$ cat config.mk
export PLATFORM = ihp-sg13g2
export DESIGN_NAME = text_console_writer
export DESIGN_NICKNAME = d
export VERILOG_FILES = /design/src/rtl/text_console_writer.sv
export SDC_FILE = /design/constraint.sdc
export NUM_CORES = 1
export LEC_CHECK = 0
export ABC_AREA = 1
export BUFFER_PORTS_ARGS = -buffer_cell sg13g2_buf_2
export CELL_PAD_IN_SITES_DETAIL_PLACEMENT = 0
export CELL_PAD_IN_SITES_GLOBAL_PLACEMENT = 1
export CORE_MARGIN = 20
export CORE_UTILIZATION = 49
export DETAILED_ROUTE_END_ITERATION = 10
export PLACE_DENSITY = 0.87
export REMOVE_ABC_BUFFERS = 1
export SYNTH_ARGS = -nofsm -noshare
export SYNTH_HDL_FRONTEND = slang
export SYNTH_SLANG_ARGS = --single-unit
$ cat constraint.sdc
create_clock -name clk -period 3.25 [get_ports clk]
set_input_delay 0.1625 -clock clk [delete_from_list [all_inputs] [get_ports clk]]
set_output_delay 0.1625 -clock clk [all_outputs]
set_load 0.005 [all_outputs]
$ cat src/rtl/text_console_writer.sv
// Character-terminal writer for a COLS x ROWS text VRAM: cursor, wrap, enter, backspace, prompt, scrolling by top-row rotation.
// Optional TEXT_CONSOLE_TAB_EN: 0x09 pads with spaces to the next multiple-of-8 column.
module text_console_writer #(
  parameter int unsigned COLS        = 70,
  parameter int unsigned ROWS        = 30,
  parameter logic [7:0]  PROMPT_CHAR = 8'h3E,
  parameter int unsigned PROMPT_COL  = 2
) (
  input  logic       clk,
  input  logic       rst_n,
  input  logic [7:0] in_ascii,
  input  logic       in_valid,
  output logic       in_ready,
  output logic [6:0] wraddr_h,
  output logic [4:0] wraddr_v,
  output logic [7:0] wrdata,
  output logic       wren,
  output logic [6:0] cur_x,
  output logic [4:0] cur_y,
  output logic [4:0] top_row,
  output logic       busy
);

  localparam logic [6:0] COLS_M1 = 7'(COLS - 1);
  localparam logic [4:0] ROWS_M1 = 5'(ROWS - 1);
  localparam logic [5:0] ROWS6   = 6'(ROWS);
  localparam logic [6:0] PCOL    = 7'(PROMPT_COL);

`ifdef TEXT_CONSOLE_TAB_EN
  typedef enum logic [2:0] {S_INIT, S_IDLE, S_CLEAR, S_PROMPT, S_TAB} state_t;
`else
  typedef enum logic [2:0] {S_INIT, S_IDLE, S_CLEAR, S_PROMPT} state_t;
`endif

  state_t     state;
  logic [6:0] ix;
  logic [4:0] iy;
  logic       after_prompt;

  logic [4:0] phys_cur, phys_prev, phys_bot, y_nl, top_inc;
  logic [6:0] x_inc;
  logic       scroll, is_print, accept;

  function automatic logic [4:0] phys(input logic [4:0] top, input logic [4:0] r);
    logic [5:0] s;
    s = {1'b0, top} + {1'b0, r};
    if (s >= ROWS6) s = s - ROWS6;
    return s[4:0];
  endfunction

  always_comb begin
    phys_cur  = phys(top_row, cur_y);
    phys_prev = phys(top_row, cur_y - 5'd1);
    // In CLEAR top_row has already advanced, so this is the recycled row.
    phys_bot  = phys(top_row, ROWS_M1);
    scroll    = (cur_y == ROWS_M1);
    y_nl      = scroll ? cur_y : cur_y + 5'd1;
    top_inc   = (top_row == ROWS_M1) ? '0 : top_row + 5'd1;
    x_inc     = cur_x + 7'd1;
    is_print  = (in_ascii >= 8'h20) && (in_ascii <= 8'h7E);
    accept    = in_valid && in_ready;
  end

  always_ff @(posedge clk or negedge rst_n) begin
    if (!rst_n) begin
      state        <= S_INIT;
      ix           <= '0;
      iy           <= '0;
      after_prompt <= 1'b0;
      in_ready     <= 1'b0;
      wraddr_h     <= '0;
      wraddr_v     <= '0;
      wrdata       <= '0;
      wren         <= 1'b0;
      cur_x        <= '0;
      cur_y        <= '0;
      top_row      <= '0;
      busy         <= 1'b0;
    end else begin
      wren <= 1'b0;
      case (state)
        S_INIT: begin
          wren     <= 1'b1;
          wraddr_h <= ix;
          wraddr_v <= iy;
          wrdata   <= '0;
          cur_x    <= '0;
          cur_y    <= '0;
          top_row  <= '0;
          busy     <= 1'b1;
          in_ready <= 1'b0;
          if (ix == COLS_M1) begin
            ix <= '0;
            if (iy == ROWS_M1) begin
              iy    <= '0;
              state <= S_PROMPT;
            end else begin
              iy <= iy + 5'd1;
            end
          end else begin
            ix <= ix + 7'd1;
          end
        end

        S_PROMPT: begin
          wren     <= 1'b1;
          wraddr_h <= '0;
          wraddr_v <= phys_cur;
          wrdata   <= PROMPT_CHAR;
          cur_x    <= PCOL;
          state    <= S_IDLE;
          in_ready <= 1'b1;
          busy     <= 1'b0;
        end

        S_CLEAR: begin
          wren     <= 1'b1;
          wraddr_h <= ix;
          wraddr_v <= phys_bot;
          wrdata   <= '0;
          if (ix == COLS_M1) begin
            ix <= '0;
            if (after_prompt) begin
              state <= S_PROMPT;
            end else begin
              state    <= S_IDLE;
              in_ready <= 1'b1;
              busy     <= 1'b0;
            end
          end else begin
            ix <= ix + 7'd1;
          end
        end

`ifdef TEXT_CONSOLE_TAB_EN
        S_TAB: begin
          wren     <= 1'b1;
          wraddr_h <= cur_x;
          wraddr_v <= phys_cur;
          wrdata   <= 8'h20;
          if (cur_x == COLS_M1) begin
            cur_x <= '0;
            cur_y <= y_nl;
            if (scroll) begin
              top_row      <= top_inc;
              after_prompt <= 1'b0;
              state        <= S_CLEAR;
            end else begin
              state    <= S_IDLE;
              in_ready <= 1'b1;
              busy     <= 1'b0;
            end
          end else begin
            cur_x <= x_inc;
            if (x_inc[2:0] == 3'd0) begin
              state    <= S_IDLE;
              in_ready <= 1'b1;
              busy     <= 1'b0;
            end
          end
        end
`endif

        S_IDLE: begin
          if (accept) begin
            if (is_print) begin
              wren     <= 1'b1;
              wraddr_h <= cur_x;
              wraddr_v <= phys_cur;
              wrdata   <= in_ascii;
              if (cur_x == COLS_M1) begin
                cur_x <= '0;
                cur_y <= y_nl;
                if (scroll) begin
                  top_row      <= top_inc;
                  after_prompt <= 1'b0;
                  state        <= S_CLEAR;
                  in_ready     <= 1'b0;
                  busy         <= 1'b1;
                end
              end else begin
                cur_x <= x_inc;
              end
            end else if (in_ascii == 8'h0D) begin
              cur_x    <= '0;
              cur_y    <= y_nl;
              in_ready <= 1'b0;
              busy     <= 1'b1;
              if (scroll) begin
                top_row      <= top_inc;
                after_prompt <= 1'b1;
                state        <= S_CLEAR;
              end else begin
                state <= S_PROMPT;
              end
            end else if (in_ascii == 8'h08) begin
              if (cur_x != '0) begin
                cur_x    <= cur_x - 7'd1;
                wren     <= 1'b1;
                wraddr_h <= cur_x - 7'd1;
                wraddr_v <= phys_cur;
                wrdata   <= '0;
              end else if (cur_y != '0) begin
                cur_y    <= cur_y - 5'd1;
                cur_x    <= COLS_M1;
                wren     <= 1'b1;
                wraddr_h <= COLS_M1;
                wraddr_v <= phys_prev;
                wrdata   <= '0;
              end
`ifdef TEXT_CONSOLE_TAB_EN
            end else if (in_ascii == 8'h09) begin
              state    <= S_TAB;
              in_ready <= 1'b0;
              busy     <= 1'b1;
`endif
            end
          end
        end

        default: state <= S_INIT;
      endcase
    end
  end

endmodule
==> summary.txt, run 1 <==
Setup path
  • Max incr delay on CP: about 0.35 ns
  • Worst Path Max Fanout: 8
  • FF-to-FF path depth: 9
  • Crit end category: flip-flop
  • Critical path buffer and inverter count: 4
  • Crit Reg-Reg Endpoint: wrdata[1]
  • Slowest stage cell, crit path: nor2_1
  • Critical Path RT: about 3.4 ns
  • Worst path depth: 9
  • R2R setup slack: about 1.2 ns
  • Critical path arrival: between 2 and 2.5 ns
  • CP top delay family: buffers and inverters
  • Reg2reg start: state[1]
  • Startpoint type of the worst setup path: flip-flop
  • Type of the worst setup path: flip-flop to flip-flop
  • Cells along the critical path: nor2_1, inv_1, a21oi_1, inv_1, nand2_1, buf_1, buf_1, a21oi_1, a21o_1

Route
  • Detailed Routing Iterations Pass 1: 4
  • Via count: around 3500
  • Initial DRC Count: 162
  • Final antenna-violating net count: 0
  • WL Metal3: 5.84 mm
  • DRC violations left: 0
  • Post-DR vias/cell: a little over 6
  • DR WL Metal4: approximately 390 um
  • WL Metal2: about 7.7 mm
  • Final wirelength: 13.9 mm
  • WL/cell: between 20 and 25 um

Die
  • Die Y: 158 um
  • Num ports: between 50 and 60
  • Initial Util: 0.514
  • DIE WIDTH: 158 um
  • # rows: 30
  • N_taps: 0
  • Core Box Area: approximately 13000 um^2
  • Die ar.: about 25000 um^2

Synthesis
  • Mean Syn Cell Area: ~13 um^2
  • Syn Inst Count: about 510
  • Cell taking the most area after synthesis: dfrbpq_1
  • Ys Warns: 1
  • Multiplexer area fraction after synthesis: 0.0158
  • Simple-gate share of the synthesized area: 0.293
  • Largest cells by area after synthesis: dfrbpq_1, nand2_1, nor2_1, o21ai_1, a21oi_1
  • FF+latch count, synth: 54
  • Post-synthesis xor/xnor area fraction: 0.0528
  • Main combinational cell family by area after synthesis: simple AND/OR/NAND/NOR gates
  • Seq/Total Area, Yosys: 0.385
  • Post-synthesis compound-gate area fraction: 0.155
  • Synth Cell Area: a little under 7000 um^2
  • Top-area cell type share of the netlist area: 0.385
  • Cell variety after synth: 36

Timing
  • Final setup vio count: 0
  • Max-fanout violation count: 0
  • Setup TNS: 0 ns
  • Post-route minimum period: around 2.0 ns
  • Achievable frequency: around 0.5 GHz
  • Final hold vios: 0
  • Fin crit share: 0.619
  • RSZ-0062 raised after global routing: no
  • Slew headroom: 0.841
  • WHS: about 0.14 ns
  • Clock skew: 0.00703 ns
  • Slew Limit Fails: 0
  • Worst-margin pin slew: between 0.3 and 0.4 ns

Place
  • Final GP Congestion: ~0.5
  • HPWL Detailed: between 10 and 15 mm
  • Number of port buffers: just under 50

Clock tree
  • Post-CTS Repair Setup Buffers: 0
  • Clock Sink Count: 54
  • CTS Buf Count: 9
  • Worst-path clk slew: approximately 0.050 ns
  • H-tree Lvls: 3
  • Worst skew pair latency: 0.23 ns
  • CTS max path bufs: 2
  • Hold Buf Count CTS: 0
  • Root Buffer Master: buf_4
  • Post-CTS resize count: 0
  • CTS tree: done

Hold path
  • Hold Crit Class: primary input to asynchronous set/reset pin

Global route
  • Gr usage total: 0.0746
  • First-pass GRT wire length: 22.3 mm
  • Largest net degree at the start of global routing: 9
  • Vias in the first global route: between 3000 and 4000
  • Initial antenna violation count: 0
  • Aggregate global routing overflow: 0

Layout
  • Area Overhead vs Synth: 6.81%
  • Antenna fix cells: 0
  • Final #Nets: ~600
  • Share of cells above drive strength 1: 0.198

Job
  • Max-cap viol count: 0

Outcome
  • Outcome: finished clean

Power and ir drop
  • Worst VDD drop: around 5.1 mV
  • Pleak: between 300 and 400 nW
  • Power Dens Cells: 422 nW/um^2
Yosys cell counts:
library cell,instances
and2_2,2
buf_16,1
nor4_2,1
a221oi_1,3
nor2b_1,6
inv_1,62
nand2b_1,2
nand2_1,69
nand3b_1,1
and3_1,2
nor4_1,2
a21oi_1,38
nor3_1,14
nand2_2,18
nand4_1,4
buf_2,5
dfrbpq_1,54
nor2_1,58
buf_4,6
inv_4,1
a21o_1,10
inv_2,5
mux2_1,6
buf_8,3
nand2b_2,1
a22oi_1,13
a21oi_2,3
nor3_2,4
tielo,1
xnor2_1,20
o21ai_1,40
nor2b_2,3
nand3_1,26
nor2_2,18
xor2_1,5
buf_1,6
cell families after synthesis:
logic type	after synthesis
multiplexers	6
AO/OA/AOI/OAI	107
flip-flops	54
buffers and inverters	89
AND/OR/NAND/NOR	231
XOR/XNOR	25
other	1
placed cells by master (no fill, tap or decap), drive strengths merged, types with 6 or more instances in the layout:
| master | count |
|---|---|
| a21o | 10 |
| a21oi | 41 |
| a22oi | 13 |
| buf | 82 |
| dfrbpq | 54 |
| inv | 70 |
| mux2 | 6 |
| nand2 | 87 |
| nand3 | 26 |
| nor2 | 76 |
| nor2b | 9 |
| nor3 | 18 |
| o21ai | 40 |
| xnor2 | 20 |
through the flow:
| stage | worst slack, ns | cells | utilization | power (mW) | cell area [um^2] |
|---|---|---|---|---|---|
| 3_5_place_dp | 1.26 | 565 | 0.538 | 2.86 | 7200 |
| 2_1_floorplan | 1.42 | 492 | - | 2.37 | 6590 |
| 3_3_place_gp | 1.28 | 565 | 0.538 | 2.84 | 7200 |
| 5_1_grt | 1.02 | 576 | 0.549 | 3.32 | 7350 |
| 4_1_cts | 1.23 | 576 | 0.549 | 3.11 | 7350 |
| 6_report | 1.24 | 576 | 0.549 | 3.10 | 7350 |
per-layer routing:
metal   vias to the layer above  track usage  share of wire
Metal3                       93        0.113           0.42
Metal4                        2     0.000179          0.028
Metal2                     1581        0.195           0.55
Metal1                     1837            -              -
Metal5                        -            0         0.0012
area by class of cell:
class	instances	area (um^2)
Clock buffer	9	131
Clock inverter	2	10.9
Inverter	68	385
Fill cell	816	6040
Sequential cell	54	2650
Tie cell	1	7.26
Multi-Input combinational cell	369	3550
Timing Repair Buffer	73	619
sequential cells by signal, summed over array words and instances, names as in the netlist, 2 cells and up:
signal / count
cur_x: 7
ix: 7
wraddr_h: 7
wrdata: 7
cur_y: 5
iy: 5
top_row: 5
wraddr_v: 5
state: 2
power breakdown:
part           internal [mW]  switching, mW
clock                  0.104          0.147
sequential              1.25          0.155
combinational          0.573          0.870
total                   1.93           1.17
worst max path at each step:
stage / startpoint / endpoint
after floorplan: state[0] / wraddr_v[2]
after global placement: state[1] / wrdata[1]
after detailed placement: state[1] / wrdata[1]
after CTS: state[1] / wrdata[4]
after global routing: state[0] / wrdata[1]
final: state[1] / wrdata[1]
Note: power is estimated with default switching activity, not from simulation.
==> inputs of run 2 (changes only) <==
--- a/config.mk
+++ b/config.mk
@@ -10,9 +10,9 @@
 export CELL_PAD_IN_SITES_DETAIL_PLACEMENT = 0
 export CELL_PAD_IN_SITES_GLOBAL_PLACEMENT = 1
 export CORE_MARGIN = 20
-export CORE_UTILIZATION = 49
+export CORE_UTILIZATION = 41
 export DETAILED_ROUTE_END_ITERATION = 10
-export PLACE_DENSITY = 0.87
+export PLACE_DENSITY = 0.78
 export REMOVE_ABC_BUFFERS = 1
 export SYNTH_ARGS = -nofsm -noshare
 export SYNTH_HDL_FRONTEND = slang
==> constraint.sdc (replaced) <==
create_clock -name clk -period 1.7 [get_ports clk]
set_input_delay 0.085 -clock clk [delete_from_list [all_inputs] [get_ports clk]]
set_output_delay 0.085 -clock clk [all_outputs]
set_load 0.005 [all_outputs]
==> run 2 against run 1 <==
Final cell count up 3.1%. Wire length up 3.0%. Power up 96%. Critical path type unchanged. Global-route usage down 0.57 points. Utilization down 8.2 points. Largest cell class unchanged. Count of clock-buffer cells in the layout unchanged. Setup slack worse by 1.1 ns. Sequential cell count unchanged. Clock power up 91%. Clock skew up 0.00086 ns.
==> summary.txt, run 2 (synthesized netlist as in run 1, its figures left out) <==
Die
  • # rows: 33 (+10%)
  • Die ar.: 28700 um^2 (+14%)
  • Die Y: 170 um (+7.0%)
  • Initial Util: 0.427 (-0.0866)
  • N_taps: 0 (unchanged)
  • Num ports: 51 (unchanged)
  • Core Box Area: 16100 um^2 (+20%)
  • DIE WIDTH: 170 um (+7.0%)

Setup path
  • Max incr delay on CP: 0.23 ns (-0.12 ns)
  • R2R setup slack: 0.14 ns (-1.10 ns)
  • Crit Reg-Reg Endpoint: wraddr_v[2]
  • Slowest stage cell, crit path: dfrbpq_1
  • CP Capture Point: wraddr_v[2]
  • Reg2reg start: cur_y[1]
  • Crit end category: flip-flop
  • Worst Path Max Fanout: 4 (-4)
  • Critical Path Source: cur_y[1]
  • Critical Path RT: 1.81 ns (-1.56 ns)
  • Cells along the critical path: nor2_2, buf_1, xnor2_1, xnor2_1, xnor2_1, nor2_2, and2_2, nand2_2, nand2_2, nand2_2, nand2_2, nand2_2, a21oi_2
  • CP top delay family: simple AND/OR/NAND/NOR gates
  • Startpoint type of the worst setup path: flip-flop
  • Type of the worst setup path: flip-flop to flip-flop
  • FF-to-FF path depth: 13 (+4)
  • Critical path buffer and inverter count: 1 (-3)
  • CP most frequent cell: nand2_2
  • Critical path arrival: 1.68 ns (-0.45 ns)
  • Worst path depth: 13 (+4)

Power and ir drop
  • Pleak: 554 nW (+39%)
  • Total power: 6.06 mW (+96%)
  • Worst VDD drop: 8.73 mV (+70%)
  • Comb power frac: 0.482 (+0.016)
  • Clk pwr share: 0.079 (-0.002)
  • P_sw: 2.27 mW (+94%)
  • P_int: 3.79 mW (+97%)
  • Net Sw Frac: 0.374 (-0.00370)
  • Power Dens Cells: 806 nW/um^2 (+91%)
  • Sequential share of power: 0.439 (-0.014)

Layout
  • Antenna fix cells: 0 (unchanged)
  • Share of cells above drive strength 1: 0.205 (+0.00747)
  • Area Overhead vs Synth: 9.36%
  • Final Instance Count excl. Fillers: 594 (+3.1%)
  • Final #Nets: 605 (+3.1%)
  • Most frequent cells in the layout: nand2_1, inv_1, nor2_1, dfrbpq_1, buf_2
  • Commonest non-fill, non-tap cell in the layout: nand2_1
  • Post-route cell area: 7520 um^2 (+2.4%)

Clock tree
  • CTS Buf Count: 9 (unchanged)
  • CTS tree: done
  • H-tree Lvls: 3 (unchanged)
  • Root Buffer Master: buf_4
  • CTS max path bufs: 2 (unchanged)
  • Worst-path clk slew: 0.05 ns (about the same)
  • Clock Sink Count: 54 (unchanged)
  • Hold Buf Count CTS: 0 (unchanged)
  • Worst skew pair latency: 0.24 ns (about the same)

Global route
  • Largest net degree at the start of global routing: 9 (unchanged)
  • Initial antenna violation count: 0 (unchanged)
  • Aggregate global routing overflow: 0 (unchanged)
  • Gr usage total: 0.0689 (-0.00570)
  • Vias in the first global route: 3615 (+3.8%)
  • First-pass GRT wire length: 22.8 mm (+2.1%)

Route
  • Initial DRC Count: 167 (+3.1%)
  • Detailed Routing Iterations Pass 1: 4 (unchanged)
  • Final antenna-violating net count: 0 (unchanged)
  • Post-DR vias/cell: 5.94 (-2.5%)
  • WL Metal2: 7.37 mm (-3.8%)
  • WL Metal3: 6.37 mm (+9.1%)
  • Final wirelength: 14.3 mm (+3.0%)
  • DR WL Metal4: 580 um (+50%)
  • WL/cell: 24.1 um (-0.13%)
  • DRC violations left: 0 (unchanged)
  • Via count: 3531 (+0.51%)

Timing
  • Slew headroom: 0.890 (+0.0492)
  • Final hold vios: 0 (unchanged)
  • Worst-margin pin slew: 0.276 ns (-0.123 ns)
  • Slew Limit Fails: 0 (unchanged)
  • Achievable frequency: 0.640 GHz (+29%)
  • Fin crit share: 0.920 (+0.300)
  • Post-route minimum period: 1.56 ns (-0.449 ns)
  • Max-fanout violation count: 0 (unchanged)
  • Final setup vio count: 0 (unchanged)
  • Final setup margin: 0.137 ns (-1.10 ns)
  • Clock skew: 0.00789 ns (+0.000857 ns)

Outcome
  • Outcome: finished clean

Place
  • Number of port buffers: 49 (unchanged)
  • HPWL Detailed: 11.7 mm (+3.1%)
  • Final GP Congestion: 0.525 (+5.8%)
  • Pre-CTS setup slack: 0.0735 ns (-1.19 ns)
  • Area post-placement: 7370 um^2 (+2.3%)
  • Placed Cells: 583 (+3.2%)

Job
  • Max-cap viol count: 0 (unchanged)

Hold path
  • Hold Crit Class: primary input to flip-flop
-- run 2: cell types whose count changed in the layout (fill, tap and decap cells not counted), sizes merged --
cell / change
buf: +18
-- run 2: routing by layer --
layer / up-vias / global-route usage / part of all wire
Metal1: 1875 / - / -
Metal2: 1574 / 0.174 / 0.51
Metal3: 82 / 0.109 / 0.44
Metal4: 0 / 0 / 0.041
Metal5: - / 0 / 0
-- run 2: cell type report --
cell class                      instances  area, um^2
Sequential cell                        54        2650
Timing Repair Buffer                   91         789
Fill cell                            1054        8580
Multi-Input combinational cell        369        3550
Clock buffer                            9         131
Tie cell                                1        7.26
Inverter                               68         385
Clock inverter                          2        10.9
-- run 2: per-stage QoR --
stage                     utilization  hold WS (ns)  TNS [ns]
after floorplan                     -         0.182     -1.14
after global placement          0.458         0.280         0
after detailed placement        0.458         0.284         0
after CTS                       0.466        0.0419         0
after global routing            0.467        0.0408  -0.00294
final                           0.467        0.0562         0
-- run 2: worst min path at each step --
stage / cells after the start / slack, ns / from / endpoint
3_3_place_gp: 2 / 0.28 / wrdata[0] / wrdata[0]
6_report: 3 / 0.06 / in_ascii[0] / wrdata[0]
2_1_floorplan: 0 / 0.18 / rst_n / after_prompt
5_1_grt: 1 / 0.04 / rst_n / wrdata[5]
3_5_place_dp: 2 / 0.28 / busy / busy
4_1_cts: 3 / 0.04 / in_ascii[0] / wrdata[0]
-- run 2: worst register-to-register path, stage by stage (launching register included) --
cell,delay [ns]
dfrbpq_1,0.23
nor2_2,0.08
buf_1,0.10
xnor2_1,0.16
xnor2_1,0.14
xnor2_1,0.15
nor2_2,0.10
and2_2,0.13
nand2_2,0.08
nand2_2,0.05
nand2_2,0.06
nand2_2,0.04
nand2_2,0.06
a21oi_2,0.06
-- run 2: power by group through the flow --
stage | clock (mW) | sequential [mW] | combinational, mW
after CTS | 0.502 | 2.67 | 2.94
after global routing | 0.541 | 2.71 | 3.29
after global placement | 0 | 2.68 | 2.90
after detailed placement | 0 | 2.70 | 2.92
after floorplan | 0 | 2.66 | 1.88
final | 0.481 | 2.66 | 2.92
-- run 2: repair_timing --
action / CTS / global route
resized for setup: 0 / 4
setup endpoints to repair: 0 / 12
setup buffers: 0 / 0
==> inputs of run 3 (changes only) <==
--- a/config.mk
+++ b/config.mk
@@ -10,9 +10,9 @@
 export CELL_PAD_IN_SITES_DETAIL_PLACEMENT = 0
 export CELL_PAD_IN_SITES_GLOBAL_PLACEMENT = 1
 export CORE_MARGIN = 20
-export CORE_UTILIZATION = 41
+export CORE_UTILIZATION = 46
 export DETAILED_ROUTE_END_ITERATION = 10
-export PLACE_DENSITY = 0.78
+export PLACE_DENSITY = 0.83
 export REMOVE_ABC_BUFFERS = 1
 export SYNTH_ARGS = -nofsm -noshare
 export SYNTH_HDL_FRONTEND = slang
==> constraint.sdc (replaced) <==
create_clock -name clk -period 1.64 [get_ports clk]
set_input_delay 0.082 -clock clk [delete_from_list [all_inputs] [get_ports clk]]
set_output_delay 0.082 -clock clk [all_outputs]
set_load 0.005 [all_outputs]
==> run 3 against run 2 <==
Clock skew shrank 0.00055 ns. Final area shrank 0.19%. Global-route usage grew 0.50 points. Sequential cell count is the same. Combinational power grew 3%. Largest cell class unchanged. Critical path depth is the same. Power grew 3.4%. Sequential power grew 3%. Clock power grew 4.4%.
==> summary.txt, run 3 (synthesized netlist as in run 1, its figures left out) <==
Global route
  • Aggregate global routing overflow: 0 (unchanged)
  • Initial antenna violation count: 0 (unchanged)
  • Largest net degree at the start of global routing: 9 (unchanged)
  • Gr usage total: 0.0739 (+0.00499)
  • First-pass GRT wire length: 22.4 mm (-1.5%)
  • Vias in the first global route: 3522 (-2.6%)

Die
  • N_taps: 0 (unchanged)
  • Die Y: 162 um (-4.3%)
  • Die ar.: 26300 um^2 (-8.4%)
  • # rows: 31 (-6.1%)
  • DIE WIDTH: 162 um (-4.3%)
  • Num ports: 51 (unchanged)
  • Core Box Area: 14300 um^2 (-11%)
  • Initial Util: 0.481 (+0.0544)

Timing
  • Worst-margin pin slew: 0.304 ns (+0.0279 ns)
  • RSZ-0062 raised after global routing: no
  • Slew headroom: 0.879 (-0.0111)
  • Max-fanout violation count: 0 (unchanged)
  • Setup TNS: 0 ns (unchanged)
  • Clock skew: 0.00734 ns (-0.000549 ns)
  • Final hold vios: 0 (unchanged)
  • Final setup vio count: 0 (unchanged)
  • Fin crit share: 0.925 (+0.00523)
  • Post-route minimum period: 1.52 ns (-0.0466 ns)
  • Slew Limit Fails: 0 (unchanged)
  • Achievable frequency: 0.659 GHz (+3.1%)

Hold path
  • Hold Crit Class: primary input to flip-flop

Route
  • Detailed Routing Iterations Pass 1: 4 (unchanged)
  • DRC violations left: 0 (unchanged)
  • Final antenna-violating net count: 0 (unchanged)
  • Post-DR vias/cell: 5.95 (+0.14%)
  • WL/cell: 23.9 um (-0.89%)
  • Initial DRC Count: 180 (+7.8%)
  • Via count: 3518 (-0.37%)
  • Final wirelength: 14.1 mm (-1.4%)

Setup path
  • Type of the worst setup path: flip-flop to flip-flop
  • Cells along the critical path: nor2_2, inv_1, nor2_2, and2_2, nand2_1, inv_2, a21oi_1, nand2b_1, nand2_1, buf_2, buf_1, a21oi_1, a21o_1
  • Critical Path RT: 1.76 ns (-0.05 ns)
  • Worst Path Max Fanout: 6 (+2)
  • Crit end category: flip-flop
  • Max incr delay on CP: 0.23 ns (about the same)
  • Startpoint type of the worst setup path: flip-flop
  • Slowest stage cell, crit path: dfrbpq_1
  • Critical path arrival: 1.64 ns (-0.04 ns)

Power and ir drop
  • P_sw: 2.34 mW (+3.0%)
  • Sequential share of power: 0.438 (about the same)
  • Pleak: 456 nW (-18%)
  • Total power: 6.27 mW (+3.4%)
  • P_int: 3.93 mW (+3.7%)
  • Comb power frac: 0.482 (about the same)
  • Power Dens Cells: 835 nW/um^2 (+3.6%)
  • Clk pwr share: 0.080 (about the same)
  • Net Sw Frac: 0.373 (-0.00166)
  • Worst VDD drop: 19.9 mV (+130%)

Clock tree
  • CTS Buf Count: 9 (unchanged)
  • CTS max path bufs: 2 (unchanged)
  • Root Buffer Master: buf_4
  • Worst skew pair latency: 0.24 ns (about the same)
  • Clock Sink Count: 54 (unchanged)
  • CTS tree: done
  • Hold Buf Count CTS: 0 (unchanged)
  • H-tree Lvls: 3 (unchanged)
  • Worst-path clk slew: 0.05 ns (about the same)

Layout
  • Final #Nets: 602 (-0.50%)
  • Most frequent cells in the layout: nand2_1, inv_1, nor2_1, dfrbpq_1, buf_2
  • Number of fill cells: 843 (-20%)
  • Area Overhead vs Synth: 9.15%
  • Antenna fix cells: 0 (unchanged)
  • Share of cells above drive strength 1: 0.210 (+0.00443)
  • Fin util: 0.526 (+0.0585)
  • Commonest non-fill, non-tap cell in the layout: nand2_1

Place
  • HPWL Detailed: 11.5 mm (-1.9%)
  • Final GP Congestion: 0.482 (-8.2%)
  • Number of port buffers: 49 (unchanged)

Job
  • Max-cap viol count: 0 (unchanged)

Outcome
  • Outcome: finished clean
## run 3: cell count changes in the layout (fill, tap and decap cells not counted), sizes merged
cell  before  now
buf      100   97
## run 3: layer usage
metal | GRT usage | vias to the layer above | wire (um)
Metal1 | - | 1870 | -
Metal3 | 0.119 | 77 | 6260
Metal5 | 0 | - | 0
Metal2 | 0.185 | 1571 | 7440
Metal4 | 0 | 0 | 414
## run 3: per-stage QoR
stage	area (um^2)	instances	setup WS (ns)	hold WS, ns
finish	7510	591	0.123	0.0489
CTS	7440	587	0.0617	0.0325
floorplan	6590	492	-0.193	0.179
detailed placement	7300	576	0.0834	0.283
global placement	7300	576	0.119	0.276
global route	7510	591	0.00446	0.0579
## run 3: path summary, 6_finish.rpt
path / from / endpoint / slack [ns] / depth (start not counted)
max in group asynchronous: rst_n / top_row[4] / 0.98 / 3
worst max register to register: cur_x[1] / wrdata[3] / 0.12 / 13
worst min-delay path: in_ascii[0] / wrdata[0] / 0.05 / 3
worst min register to register: wrdata[0] / wrdata[0] / 0.30 / 2
worst max-delay path: cur_x[1] / wrdata[3] / 0.12 / 13
min in group asynchronous: rst_n / ix[5] / 0.07 / 1
## run 3: final cells by class
class / instances / area [um^2] / area share
clock buffers: 9 / 131 / 0.0174
clock inverters: 2 / 10.9 / 0.00145
inverters: 68 / 385 / 0.0512
multi-input cells: 369 / 3550 / 0.473
flip-flops and latches: 54 / 2650 / 0.352
tie cells: 1 / 7.26 / 0.000967
repair buffers: 88 / 775 / 0.103
## run 3: power by group through the flow
stage	Clock (mW)	Combinational [mW]	Sequential [mW]
final	0.502	3.02	2.75
after global routing	0.557	3.38	2.80
after CTS	0.518	2.96	2.75
after detailed placement	0	2.94	2.78
after global placement	0	2.92	2.77
after floorplan	0	1.95	2.76
## run 3: what timing repair did
action,in CTS,in global routing
setup endpoints to repair,0,21
resized for setup,0,4
hold endpoints to repair,0,0
setup buffers,0,4
## run 3: worst max-delay path, delay by kind of cell (launching register included)
kind | cells | cell delay (ns)
and+or+nand+nor | 6 | 0.58
buffers and inverters | 4 | 0.37
DFF | 1 | 0.23
AOI/OAI and AO/OA | 3 | 0.22
